--- config.mk ---
export PLATFORM = ihp-sg13g2
export DESIGN_NAME = cam_req_ctrl
export DESIGN_NICKNAME = d
export VERILOG_FILES = /design/src/rtl/cam_req_ctrl.sv
export SDC_FILE = /design/constraint.sdc
export NUM_CORES = 1
export LEC_CHECK = 0
export BUFFER_PORTS_ARGS = -buffer_cell sg13g2_buf_2
export CAP_MARGIN = 20
export CELL_PAD_IN_SITES_DETAIL_PLACEMENT = 1
export CELL_PAD_IN_SITES_GLOBAL_PLACEMENT = 2
export CORE_MARGIN = 17
export CORE_UTILIZATION = 30
export DETAILED_ROUTE_END_ITERATION = 7
export HOLD_SLACK_MARGIN = 0.06
export PLACE_DENSITY = 0.95
export SYNTH_ARGS = -nofsm -noshare
export SYNTH_HDL_FRONTEND = slang
export SYNTH_SLANG_ARGS = --single-unit
--- constraint.sdc ---
create_clock -name clk_i -period 1.6 [get_ports clk_i]
set_input_delay 0.32 -clock clk_i [delete_from_list [all_inputs] [get_ports clk_i]]
set_output_delay 0.32 -clock clk_i [all_outputs]
set_load 0.05 [all_outputs]
--- src/rtl/cam_req_ctrl.sv ---
// Round-robin front-end sequencer for a 32-entry CAM: arbitrates requesters, strobes the CAM once, returns a tagged response.
// Define CAM_REQ_CTRL_FIXED_PRIO_EN to replace round-robin with fixed priority (lowest requester index wins).
`timescale 1ns/1ps
module cam_req_ctrl #(
  parameter int DATA_WIDTH = 32,
  parameter int ADDR_WIDTH = 5,
  parameter int NUM_REQ    = 2,
  parameter int CAM_LAT    = 1,
  localparam int ID_W      = (NUM_REQ > 1) ? $clog2(NUM_REQ) : 1,
  localparam int CNT_W     = (CAM_LAT > 1) ? $clog2(CAM_LAT) : 1
) (
  input  logic                          clk_i,
  input  logic                          rst_i,
  input  logic [NUM_REQ-1:0]            req_valid_i,
  output logic [NUM_REQ-1:0]            req_ready_o,
  input  logic [2*NUM_REQ-1:0]          req_op_i,
  input  logic [ADDR_WIDTH*NUM_REQ-1:0] req_index_i,
  input  logic [DATA_WIDTH*NUM_REQ-1:0] req_data_i,
  output logic                          cam_read_enable_o,
  output logic                          cam_write_enable_o,
  output logic                          cam_search_enable_o,
  output logic [ADDR_WIDTH-1:0]         cam_read_index_o,
  output logic [ADDR_WIDTH-1:0]         cam_write_index_o,
  output logic [DATA_WIDTH-1:0]         cam_write_data_o,
  output logic [DATA_WIDTH-1:0]         cam_search_data_o,
  input  logic                          cam_read_valid_i,
  input  logic [DATA_WIDTH-1:0]         cam_read_value_i,
  input  logic                          cam_search_valid_i,
  input  logic [ADDR_WIDTH-1:0]         cam_search_index_i,
  output logic                          rsp_valid_o,
  input  logic                          rsp_ready_i,
  output logic [ID_W-1:0]               rsp_id_o,
  output logic                          rsp_hit_o,
  output logic                          rsp_err_o,
  output logic [DATA_WIDTH-1:0]         rsp_data_o
);

  typedef enum logic [1:0] {S_IDLE, S_ISSUE, S_WAIT, S_RESP} state_t;

  localparam logic [1:0] OP_READ   = 2'b00;
  localparam logic [1:0] OP_WRITE  = 2'b01;
  localparam logic [1:0] OP_SEARCH = 2'b10;
  localparam logic [1:0] OP_RSVD   = 2'b11;

  state_t                  r_state;
  state_t                  w_next;
  logic                    w_any;
  logic [ID_W-1:0]         w_grant;
  logic [NUM_REQ-1:0]      w_ready;
  logic [1:0]              w_op_arr   [NUM_REQ];
  logic [ADDR_WIDTH-1:0]   w_idx_arr  [NUM_REQ];
  logic [DATA_WIDTH-1:0]   w_data_arr [NUM_REQ];
  logic [1:0]              w_sel_op;

  logic [ID_W-1:0]         r_last_grant;
  logic [ID_W-1:0]         r_id;
  logic [1:0]              r_op;
  logic [ADDR_WIDTH-1:0]   r_idx;
  logic [DATA_WIDTH-1:0]   r_data;
  logic [CNT_W-1:0]        r_cnt;
  logic                    r_rd_en;
  logic                    r_wr_en;
  logic                    r_sr_en;
  logic                    r_rsp_valid;
  logic                    r_rsp_hit;
  logic                    r_rsp_err;
  logic [DATA_WIDTH-1:0]   r_rsp_data;

  for (genvar gi = 0; gi < NUM_REQ; gi++) begin : g_unpack
    assign w_op_arr[gi]   = req_op_i[2*gi +: 2];
    assign w_idx_arr[gi]  = req_index_i[ADDR_WIDTH*gi +: ADDR_WIDTH];
    assign w_data_arr[gi] = req_data_i[DATA_WIDTH*gi +: DATA_WIDTH];
  end

  function automatic logic [ID_W-1:0] rr_idx(input logic [ID_W-1:0] last, input int off);
    int s;
    s = (int'(last) + off) % NUM_REQ;
    return ID_W'(s);
  endfunction

  // Requester selection; scanning from the far end lets the nearest candidate overwrite.
  always_comb begin
    w_any   = 1'b0;
    w_grant = '0;
`ifdef CAM_REQ_CTRL_FIXED_PRIO_EN
    for (int i = NUM_REQ - 1; i >= 0; i--) begin
      if (req_valid_i[ID_W'(i)]) begin
        w_any   = 1'b1;
        w_grant = ID_W'(i);
      end else begin
        w_any   = w_any;
      end
    end
`else
    for (int i = NUM_REQ; i >= 1; i--) begin
      if (req_valid_i[rr_idx(r_last_grant, i)]) begin
        w_any   = 1'b1;
        w_grant = rr_idx(r_last_grant, i);
      end else begin
        w_any   = w_any;
      end
    end
`endif
  end

  assign w_sel_op = w_op_arr[w_grant];

  // Accept strobe is combinational in IDLE and forced low while reset is asserted.
  always_comb begin
    w_ready = '0;
    if (rst_i && (r_state == S_IDLE) && w_any) begin
      w_ready = NUM_REQ'(1) << w_grant;
    end else begin
      w_ready = '0;
    end
  end

  // Next-state logic.
  always_comb begin
    w_next = r_state;
    case (r_state)
      S_IDLE:  begin
        if (w_any) w_next = (w_sel_op == OP_RSVD) ? S_RESP : S_ISSUE;
        else       w_next = S_IDLE;
      end
      S_ISSUE: w_next = S_WAIT;
      S_WAIT:  begin
        if (r_cnt == CNT_W'(0)) w_next = S_RESP;
        else                    w_next = S_WAIT;
      end
      S_RESP:  begin
        if (rsp_ready_i) w_next = S_IDLE;
        else             w_next = S_RESP;
      end
      default: w_next = S_IDLE;
    endcase
  end

  // State register.
  always_ff @(posedge clk_i or negedge rst_i) begin
    if (!rst_i) r_state <= S_IDLE;
    else        r_state <= w_next;
  end

  // Request latch, CAM strobes, latency counter and response capture.
  always_ff @(posedge clk_i or negedge rst_i) begin
    if (!rst_i) begin
      r_last_grant <= ID_W'(NUM_REQ - 1);
      r_id         <= '0;
      r_op         <= 2'b00;
      r_idx        <= '0;
      r_data       <= '0;
      r_cnt        <= '0;
      r_rd_en      <= 1'b0;
      r_wr_en      <= 1'b0;
      r_sr_en      <= 1'b0;
      r_rsp_valid  <= 1'b0;
      r_rsp_hit    <= 1'b0;
      r_rsp_err    <= 1'b0;
      r_rsp_data   <= '0;
    end else begin
      case (r_state)
        S_IDLE: begin
          if (w_any) begin
            r_last_grant <= w_grant;
            r_id         <= w_grant;
            r_op         <= w_sel_op;
            r_idx        <= w_idx_arr[w_grant];
            r_data       <= w_data_arr[w_grant];
            case (w_sel_op)
              OP_READ:   r_rd_en <= 1'b1;
              OP_WRITE:  r_wr_en <= 1'b1;
              OP_SEARCH: r_sr_en <= 1'b1;
              default: begin
                r_rsp_valid <= 1'b1;
                r_rsp_err   <= 1'b1;
                r_rsp_hit   <= 1'b0;
                r_rsp_data  <= '0;
              end
            endcase
          end else begin
            r_rd_en <= 1'b0;
          end
        end
        S_ISSUE: begin
          r_rd_en <= 1'b0;
          r_wr_en <= 1'b0;
          r_sr_en <= 1'b0;
          r_cnt   <= CNT_W'(CAM_LAT - 1);
        end
        S_WAIT: begin
          if (r_cnt == CNT_W'(0)) begin
            r_rsp_valid <= 1'b1;
            r_rsp_err   <= 1'b0;
            case (r_op)
              OP_READ: begin
                r_rsp_hit  <= cam_read_valid_i;
                r_rsp_data <= cam_read_value_i;
              end
              OP_SEARCH: begin
                r_rsp_hit  <= cam_search_valid_i;
                r_rsp_data <= cam_search_valid_i ? DATA_WIDTH'(cam_search_index_i) : '0;
              end
              default: begin
                r_rsp_hit  <= 1'b1;
                r_rsp_data <= '0;
              end
            endcase
          end else begin
            r_cnt <= r_cnt - CNT_W'(1);
          end
        end
        S_RESP: begin
          if (rsp_ready_i) r_rsp_valid <= 1'b0;
          else             r_rsp_valid <= 1'b1;
        end
        default: r_rsp_valid <= 1'b0;
      endcase
    end
  end

  assign req_ready_o         = w_ready;
  assign cam_read_enable_o   = r_rd_en;
  assign cam_write_enable_o  = r_wr_en;
  assign cam_search_enable_o = r_sr_en;
  assign cam_read_index_o    = r_idx;
  assign cam_write_index_o   = r_idx;
  assign cam_write_data_o    = r_data;
  assign cam_search_data_o   = r_data;
  assign rsp_valid_o         = r_rsp_valid;
  assign rsp_id_o            = r_id;
  assign rsp_hit_o           = r_rsp_hit;
  assign rsp_err_o           = r_rsp_err;
  assign rsp_data_o          = r_rsp_data;

endmodule

# Word level (Yosys, flattened, before mapping)
# Index checks and enable logic that the tools add are counted.
# totals
elab_cells	103
output_inout_bits	115
regBits	82
# op_classes
n_shift	1
mux	52
n_addsub	3
reduce_logical	16
bitwise	1
order_cmp	3
eq_ne	13
# ops
op	n
$mux W32	6
$pmux W32 S2	2
$mux W1	24
$mux W5	4
$mux W2	7
$pmux W1 S2	7
$eq A2 B2 Y1 const B	5
$pmux W2 S4	1
$reduce_and A4 Y1	2
$logic_not A2 Y1	3
$ne A2 B2 Y1 const B	3
$reduce_and A3 Y1	2
$reduce_bool A2 Y1	3
$eq A2 B1 Y1 const B	2
$lt A1 B2 Y1 const B	2
$ne A2 B1 Y1 const B	2
$reduce_and A2 Y1	2
$ne A3 B2 Y1 const B	1
$pmux W1 S3	1
$reduce_bool A3 Y1	1
$reduce_or A3 Y1	1
$add A1 B1 Y1 const B	2
$ge A2 B2 Y1 const B	1
$logic_and A1 B1 Y1	2
other kinds (3)	3

# Logic depth before layout (Yosys ltp)
# Gate-level depths: netlist of run 1.
# logic_depth
word_depth	14
ltp_mapped	7
mapped_depth_nobuf	4

# Worst setup path after synthesis of run 1
# No wires, ideal clock.
# synth_path
path_kind	input to output
start	input req_valid_i[0]
end	output req_ready_o[1]
slack_ns	0.283
cell_stages	4
arrival_time_ns	0.997
required_time_ns	1.280
cell_sequence	nor2b_1 nor3_2 buf_8 and2_1
# synth_between
elab_chain_len	6
elab_cells_between_ends	11
cone_classes	shift (1); mux (9); reduce/logical (1)
# synth_rtl
item	line	rtl
start, declared	14	input logic [NUM_REQ-1:0] req_valid_i,
$mux W1 (not written as such) (2 in series)	96	if (req_valid_i[rr_idx(r_last_grant, i)]) begin
$mux W1 (2 in series)	96	
$shl A1 B1 Y2 / $logic_and A1 B1 Y1 (equally long branches)	112, 111	
$mux W2 (*)	111	if (rst_i && (r_state == S_IDLE) && w_any) begin
end, declared	15	output logic [NUM_REQ-1:0] req_ready_o,
# Mark *: on every way between the ends. The rest lies on a longest branch, timed or not. The select of a mux whose other input is x is not followed.

# Worst setup path in the final report of run 1
# layout_path
start	register r_state[0]
end	output req_ready_o[1]
# layout_between
elab_chain_len	4
# layout_rtl
item	line	rtl
start, declared	45	state_t r_state;
start signal, assigned	142	else r_state <= w_next;
$logic_not A2 Y1	111	
$logic_and A1 B1 Y1 (2 in series)	111	
$mux W2	111	
# Every way passes these cells.

==> flow_summary.json, run 1 <==
{
  "status": "complete, but fails checks",
  "violations": "fanout limit",
  "use_metal4_pct": 0,
  "seq_area_frac_synth_pct": 55.1,
  "yosysWarnings": 1,
  "dr.pass1.iters": 4,
  "use_metal3_pct": 13.1,
  "tightest_slew_ns": 0.336,
  "relSlewSlack_pct": 86.6,
  "nets": 796,
  "syn_area_per_cell_um2": 16.8,
  "critPathKind": "reg -> out",
  "gr-max-usage-layer": "Metal2",
  "cts_tree": "built",
  "grt_max_degree": 17,
  "synth_area_leader_cell": "dfrbpq_1",
  "cts_resized": 0,
  "period_share_pct": 90.9,
  "clock-skew-final_ns": 0.00432,
  "wire_per_inst_um": 32.0,
  "fmax_ghz": 0.687,
  "start_kind": "flip-flop",
  "die_y_um": 189,
  "ys.flop_type": "dfrbpq_1",
  "postRouteAntennaNets": 0,
  "synth-compound-area-share_pct": 17.4,
  "hold_class": "in -> reg",
  "cts_max_level": 4,
  "io_pins": 237,
  "max-vdd-ir-drop_uv": 14100,
  "n_antenna_cell": 0,
  "place.gp.congestion": 0.611,
  "cts-root-buf": "buf_8",
  "p_leak_nw": 843,
  "cts.sinks": 81,
  "synth.most_common_cell": "dfrbpq_1",
  "postCtsSetupBuffers": 0,
  "synth.area.top_cells": "dfrbpq_1 (55%), a22oi_1 (10%), nand2_1 (7.7%)",
  "drive_gt1_share_pct": 37.7,
  "vias": 3981,
  "synthTopCellsByCount": "dfrbpq_1 (81), nand2_1 (76), a22oi_1 (68)",
  "dieArea_um2": 35700,
  "clockBufferDepth": 2,
  "hold_buffers": 0,
  "power_per_cell_area_nw_per_um2": 1090,
  "setup_violations": 0,
  "cts_made_buffers": 17,
  "fin_crit_ns": 1.45,
  "drt-initial-drc-count": 206,
  "worst_ep_arrival_time_ns": 1.13,
  "synth_comb_area_leader": "compound AO/OA/AOI/OAI gates",
  "fillers": 1661,
  "row_count": 40,
  "worstPathRequired_ns": 1.28,
  "routed_wl_um": 22000,
  "area_growth_pct": 38.1,
  "synth_mux_area_share_pct": 0.504,
  "grt_usage_pct": 8.08,
  "initial_utilization_pct": 30.8,
  "hold_viol": 0,
  "drcViolationCount": 0,
  "port_buffers": 236,
  "synthSimpleGateAreaFrac_pct": 17.2,
  "global_route.overflow_total": 0,
  "coreArea_um2": 23400,
  "crit_fanout": 5,
  "ys_types": 26,
  "viasPerCell": 5.79,
  "postLayoutCoreUtil_pct": 42.6,
  "insertion_delay_ns": 0.29,
  "cap_violations": 0,
  "synth.cell_area_um2": 7200,
  "netlist_instances": 428,
  "use_metal2_pct": 20.0,
  "ys_ff_latch": 81,
  "grt_pass1_wl_um": 32500,
  "die_w_um": 189,
  "drv_fanout": 1,
  "tap_cells": 0,
  "netlist.area_leader.share_pct": 55.1,
  "path_clk_slew_ns": 0.03,
  "drv_slew": 0,
  "synthXorXnorAreaFrac_pct": 0,
  "worstSetupEndpointType": "output pin",
  "antenna_found_initial": 0,
  "tns_ns": 0,
  "grt_pass1_vias": 4293,
  "hpwl_um": 18300,
  "syn_nets": 550,
  "rsz0062_at_grt": "false"
}
-- state kept, by name, summed over array words and instances, names as in the netlist --
name,flops
r_last_grant,1
rsp_data_o,32
cam_search_enable_o,1
cam_read_index_o,5
cam_read_enable_o,1
rsp_valid_o,1
rsp_err_o,1
cam_write_enable_o,1
cam_search_data_o,32
rsp_hit_o,1
r_state,2
rsp_id_o,1
r_op,2
-- routing by layer --
| metal | wire [µm] | up-vias | share of wire [%] |
|---|---|---|---|
| Metal5 | 0 | - | 0 |
| Metal4 | 195 | 0 | 0.89 |
| Metal3 | 9960 | 43 | 45 |
| Metal2 | 11800 | 1878 | 54 |
| Metal1 | - | 2060 | - |
-- metrics by stage --
| step | area [µm²] | hold slack, ns | std cells | setup WS, ns | power, W |
|---|---|---|---|---|---|
| floorplan | 7200 | 0.273 | 428 | 0.283 | 0.00734 |
| global placement | 9120 | 0.275 | 655 | 0.255 | 0.00853 |
| detailed placement | 9120 | 0.287 | 655 | 0.213 | 0.00865 |
| CTS | 9950 | 0.177 | 687 | 0.101 | 0.0109 |
| global route | 9950 | 0.175 | 687 | 0.0511 | 0.0113 |
| finish | 9950 | 0.190 | 687 | 0.145 | 0.0108 |
-- cells in the final DEF (no fill, tap or decap), drive strengths merged, types with 3 or more instances in the layout --
cell    count
a22oi      68
and2        9
nand2      76
nand3      40
inv        22
o21ai      41
a221oi      7
dfrbpq     81
nor3        4
buf       313
a21oi       3
nor2        5
nand2b      6
-- worst max-delay path, stage by stage, from the launching register on --
cell and delay, ns:
dfrbpq_1 0.20, or2_1 0.17, nor3_2 0.17, and2_1 0.15
buf_2 0.15
-- path summary, 6_finish.rpt --
| kind | from | end | slack [ns] | cells after the start |
|---|---|---|---|---|
| min reg2reg | cam_write_enable_o | cam_write_enable_o | 0.29 | 2 |
| max in group asynchronous | rst_i | rsp_data_o[25] | 0.75 | 3 |
| max | r_state[0] | req_ready_o[1] | 0.15 | 4 |
| min | req_data_i[6] | cam_search_data_o[6] | 0.19 | 3 |
| max reg2reg | r_state[1] | cam_search_data_o[30] | 0.28 | 6 |
| min in group asynchronous | rst_i | r_last_grant | 0.29 | 1 |
-- final cells by class --
class / instances / area [µm²] / share of cell area [%]
clock buffers: 17 / 749 / 7.53
clock inverters: 15 / 81.6 / 0.821
inverters: 7 / 38.1 / 0.383
multi-input cells: 271 / 2530 / 25.4
flip-flops and latches: 81 / 3970 / 39.9
repair buffers: 296 / 2580 / 26.0
-- power by group --
group          total [W]  switching, W  internal (W)
Combinational    0.00432       0.00310       0.00121
Sequential       0.00429      0.000406       0.00388
Clock            0.00221      0.000688       0.00152
-- cell families (layout without fill, tap and decap cells) --
group           after synthesis  count (layout)
simple gates                149             149
compound gates              120             120
flops                        81              81
buf+inv                      76             335
mux                           2               2
Power figures use the tool's default switching activity.
==> inputs of run 2 (changes only) <==
- BUFFER_PORTS_ARGS: -buffer_cell sg13g2_buf_2 -> not set
- CORE_UTILIZATION: 30 -> 40
- DONT_BUFFER_PORTS: not set -> 1
- MAX_ROUTING_LAYER: not set -> Metal4
- clock period: 1.6 -> 1.8 ns (I/O delays scaled with it)
==> run 2 against run 1 <==
The run still ends with fanout limit unresolved. Cell area fell by 26%. Utilization rose by 0.54 points. Total power fell by 26%. Critical path type unchanged. Largest cell class unchanged. Largest power group is now sequential cells.
==> flow_summary.json, run 2 (synthesis results as in run 1) <==
{
  "worstSetupEndpointType": "output pin",
  "hold_viol": 0,
  "vias": 3239,
  "p_leak_nw": 603,
  "tns_ns": 0,
  "setup_violations": 0,
  "wire_per_inst_um": 41.2,
  "grt_usage_pct": 11.8,
  "worstPathRequired_ns": 1.44,
  "viasPerCell": 7.38,
  "insertion_delay_ns": 0.34,
  "crit_fanout": 5,
  "layout_commonest_cell": "dfrbpq_1",
  "dieArea_um2": 28300,
  "metal4_length_um": 359,
  "cts_made_buffers": 17,
  "tap_cells": 0,
  "grt_pass1_wl_um": 26400,
  "layout_common_cells": "dfrbpq_1 (81), nand2_1 (76), a22oi_1 (68)",
  "clockBufferDepth": 2,
  "fmax_ghz": 0.632,
  "die_y_um": 168,
  "tightest_slew_ns": 0.467,
  "coreArea_um2": 17100,
  "fin_crit_ns": 1.58,
  "drt-metal2-wl_um": 9390,
  "nets": 548,
  "fin_total_pwr_w": 0.00801,
  "n_antenna_cell": 0,
  "drive_gt1_share_pct": 5.47,
  "relSlewSlack_pct": 81.4,
  "drcViolationCount": 0,
  "path_clk_slew_ns": 0.04,
  "antenna_found_initial": 0,
  "clock-skew-final_ns": 0.00561,
  "grt_max_degree": 84,
  "cts-root-buf": "buf_4",
  "global_route.overflow_total": 0,
  "drv_slew": 0,
  "row_count": 34,
  "initial_utilization_pct": 42.0,
  "hold_buffers": 0,
  "dr.pass1.iters": 4,
  "rsz0062_at_grt": "false",
  "die_w_um": 168,
  "port_buffers": 0,
  "drt-initial-drc-count": 146,
  "max-vdd-ir-drop_uv": 13200,
  "postRouteAntennaNets": 0,
  "worst_ep_arrival_time_ns": 1.22,
  "period_share_pct": 87.8,
  "area_growth_pct": 2.65,
  "postCtsSetupBuffers": 0,
  "status": "complete, but fails checks",
  "hold_class": "in -> reg",
  "hpwl_um": 14000,
  "cap_violations": 0,
  "routed_wl_um": 18100,
  "cts.sinks": 81,
  "cts_max_level": 4,
  "wl_metal3_um": 8350,
  "rrSetupSlack_ns": 0.41,
  "cts_resized": 0,
  "io_pins": 237,
  "critPathKind": "reg -> out",
  "drv_fanout": 1,
  "violations": "fanout limit",
  "place.gp.congestion": 0.730,
  "grt_pass1_vias": 3371,
  "power_per_cell_area_nw_per_um2": 1080,
  "start_kind": "flip-flop",
  "cts_tree": "built"
}
[run 2: cell count changes in the layout (fill, tap and decap cells not counted), sizes merged]
cell / change
buf: -248
[run 2: area by class of cell]
class | instances | area (µm²)
fill | 1178 | 9760
sequential | 81 | 3970
multi-input combinational | 271 | 2530
clock buffer | 17 | 392
timing repair buffer | 48 | 385
clock inverter | 15 | 81.6
inverter | 7 | 38.1
[run 2: path summary, 6_finish.rpt]
path | from | endpoint | cells after the start
max in group asynchronous | rst_i | cam_search_data_o[27] | 0
hold / removal | req_data_i[1] | cam_search_data_o[1] | 2
setup reg to reg | r_state[0] | rsp_data_o[30] | 7
setup / recovery | r_state[1] | req_ready_o[1] | 4
min in group asynchronous | rst_i | rsp_data_o[28] | 0
hold reg to reg | r_last_grant | r_last_grant | 2
[run 2: power by group]
group | switching, W | internal (W) | total, W
logic | 0.000698 | 0.000479 | 0.00118
registers | 0.00216 | 0.00345 | 0.00561
clock network | 0.000521 | 0.000696 | 0.00122
total | 0.00338 | 0.00463 | 0.00800
[run 2: layer usage]
metal | GRT usage, % | part of all wire (%)
Metal2 | 21.1 | 52
Metal5 | - | 0
Metal3 | 13.6 | 46
Metal4 | 0.0642 | 2.0
[run 2: through the flow]
step / hold WS (ns) / area, µm² / util (%) / std cells / setup WS [ns]
2_1_floorplan: 0.273 / 7200 / - / 428 / 0.403
3_3_place_gp: 0.304 / 6920 / 40.3 / 407 / 0.452
3_5_place_dp: 0.306 / 6920 / 40.3 / 407 / 0.344
4_1_cts: 0.105 / 7390 / 43.1 / 439 / 0.170
5_1_grt: 0.0897 / 7390 / 43.1 / 439 / 0.0955
6_report: 0.116 / 7390 / 43.1 / 439 / 0.219
[run 2: critical path: stages (launching register included)]
cell	delay [ns]
dfrbpq_1	0.21
or2_1	0.16
nor3_2	0.24
and2_1	0.18
buf_8	0.10
==> inputs of run 3 (changes only) <==
- SKIP_LAST_GASP: not set -> 1
- clock period: 1.8 -> 1.92 ns (I/O delays scaled with it)
==> run 3 against run 2 <==
The run still ends with fanout limit unresolved. Critical path depth unchanged. First-iteration DRC count down 1.4%. Routed wire length up 0.81%. Count of clock-buffer cells in the layout unchanged.
==> flow_summary.json, run 3 (synthesis results as in run 1) <==
{
  "power_per_cell_area_nw_per_um2": 1010,
  "hold_viol": 0,
  "die_w_um": 168,
  "status": "complete, but fails checks",
  "io_pins": 237,
  "whs_endpoint": "cam_search_data_o[1]",
  "cts-root-buf": "buf_4",
  "insertion_delay_ns": 0.34,
  "global_route.overflow_total": 0,
  "grt_max_degree": 84,
  "clock-skew-final_ns": 0.00324,
  "fin_total_pwr_w": 0.00750,
  "tns_ns": 0,
  "cts_made_buffers": 17,
  "critPathKind": "reg -> out",
  "rsz0062_at_grt": "false",
  "drv_fanout": 1,
  "start_kind": "flip-flop",
  "path_clk_slew_ns": 0.04,
  "grt_pass1_wl_um": 26500,
  "drive_gt1_share_pct": 6.15,
  "p_leak_nw": 605,
  "worst_ep_arrival_time_ns": 1.26,
  "hpwl_um": 14300,
  "initial_utilization_pct": 42.0,
  "fmax_ghz": 0.609,
  "hold_start": "req_data_i[1]",
  "row_count": 34,
  "port_buffers": 0,
  "path_cells": "or2_1, nor3_2, and2_1, buf_8",
  "vias": 3238,
  "worstPathRequired_ns": 1.54,
  "viasPerCell": 7.38,
  "dr.pass1.iters": 4,
  "tap_cells": 0,
  "comb_power_share_pct": 14.7,
  "rrSetupSlack_ns": 0.45,
  "n_antenna_cell": 0,
  "relSlewSlack_pct": 79.5,
  "cts_max_level": 4,
  "drcViolationCount": 0,
  "postRouteAntennaNets": 0,
  "r2r_cells": 7,
  "dieArea_um2": 28300,
  "intPower_w": 0.00434,
  "die_y_um": 168,
  "cts_tree": "built",
  "power_switching_share_pct": 42.1,
  "place_inst": 407,
  "cts_resized": 0,
  "p_clk_share_pct": 14.9,
  "whs_path_depth": 2,
  "violations": "fanout limit",
  "p_sw_w": 0.00316,
  "postLayoutCoreUtil_pct": 43.1,
  "gr-max-usage-layer": "Metal2",
  "reg2reg_to": "cam_search_data_o[28]",
  "coreArea_um2": 17100,
  "cp_slowest_cell": "dfrbpq_1",
  "clockBufferDepth": 2,
  "worstSetupEndpointType": "output pin",
  "max-vdd-ir-drop_uv": 8410,
  "use_metal2_pct": 21.0,
  "use_metal4_pct": 0.0321,
  "drv_slew": 0,
  "use_metal3_pct": 13.9,
  "cts.sinks": 81,
  "hold_buffers": 0,
  "wire_per_inst_um": 41.6,
  "hold_class": "in -> reg",
  "nets": 548,
  "cp_slowest_stage_delay_ns": 0.24,
  "crit_fanout": 8,
  "area_growth_pct": 2.72,
  "cap_violations": 0,
  "antenna_found_initial": 0,
  "r2r-start": "r_state[1]",
  "postCtsSetupBuffers": 0,
  "seqPwrFrac_pct": 70.3,
  "drt-initial-drc-count": 144,
  "grt_usage_pct": 11.9,
  "setup_violations": 0,
  "layout_commonest_cell": "dfrbpq_1",
  "place.gp.congestion": 0.730,
  "routed_wl_um": 18300,
  "grt_pass1_vias": 3381,
  "fin_crit_ns": 1.64,
  "final_cells": 439,
  "period_share_pct": 85.6,
  "whs_ns": 0.142,
  "layout_common_cells": "dfrbpq_1 (81), nand2_1 (76), a22oi_1 (68)",
  "tightest_slew_ns": 0.513
}
## run 3: cell count changes in the layout (fill, tap and decap cells not counted)
cell   delta
buf_2     +3
buf_1     -3
## run 3: power groups by stage
stage	clock network [W]	logic, W	registers [W]
floorplan	0	0.00163	0.00449
global placement	0	0.00102	0.00530
detailed placement	0	0.00111	0.00530
CTS	0.00115	0.00110	0.00529
global route	0.00122	0.00125	0.00534
finish	0.00112	0.00111	0.00527
## run 3: final cells by class
| type | instances | area, µm² |
|---|---|---|
| Clock inverter | 15 | 81.6 |
| Sequential cell | 81 | 3970 |
| Timing Repair Buffer | 48 | 390 |
| Inverter | 7 | 38.1 |
| Clock buffer | 17 | 392 |
| Fill cell | 1170 | 9750 |
| Multi-Input combinational cell | 271 | 2530 |
## run 3: how the worst max path moves through the flow
stage | from | end | slack, ns | depth (start not counted)
floorplan | req_valid_i[0] | req_ready_o[1] | 0.48 | 4
global placement | req_valid_i[0] | rsp_data_o[12] | 0.39 | 5
detailed placement | req_valid_i[0] | rsp_data_o[10] | 0.29 | 5
CTS | r_state[0] | req_ready_o[1] | 0.22 | 4
global route | r_state[0] | req_ready_o[1] | 0.12 | 4
finish | r_state[0] | req_ready_o[1] | 0.28 | 4
## run 3: critical path, delay by kind of cell (launching register included)
kind	cells	cell delay, ns
buffers and inverters	1	0.10
DFF	1	0.24
and+or+nand+nor	3	0.58
## run 3: per-stage QoR
step | setup WS, ns | instance area, µm²
floorplan | 0.475 | 7200
detailed placement | 0.291 | 6920
finish | 0.277 | 7400
global placement | 0.395 | 6920
CTS | 0.218 | 7400
global route | 0.119 | 7400
## run 3: per-layer routing
layer | up-vias | wire length (µm)
Metal5 | - | 0
Metal4 | 0 | 187
Metal3 | 53 | 8360
Metal1 | 1566 | -
Metal2 | 1619 | 9700
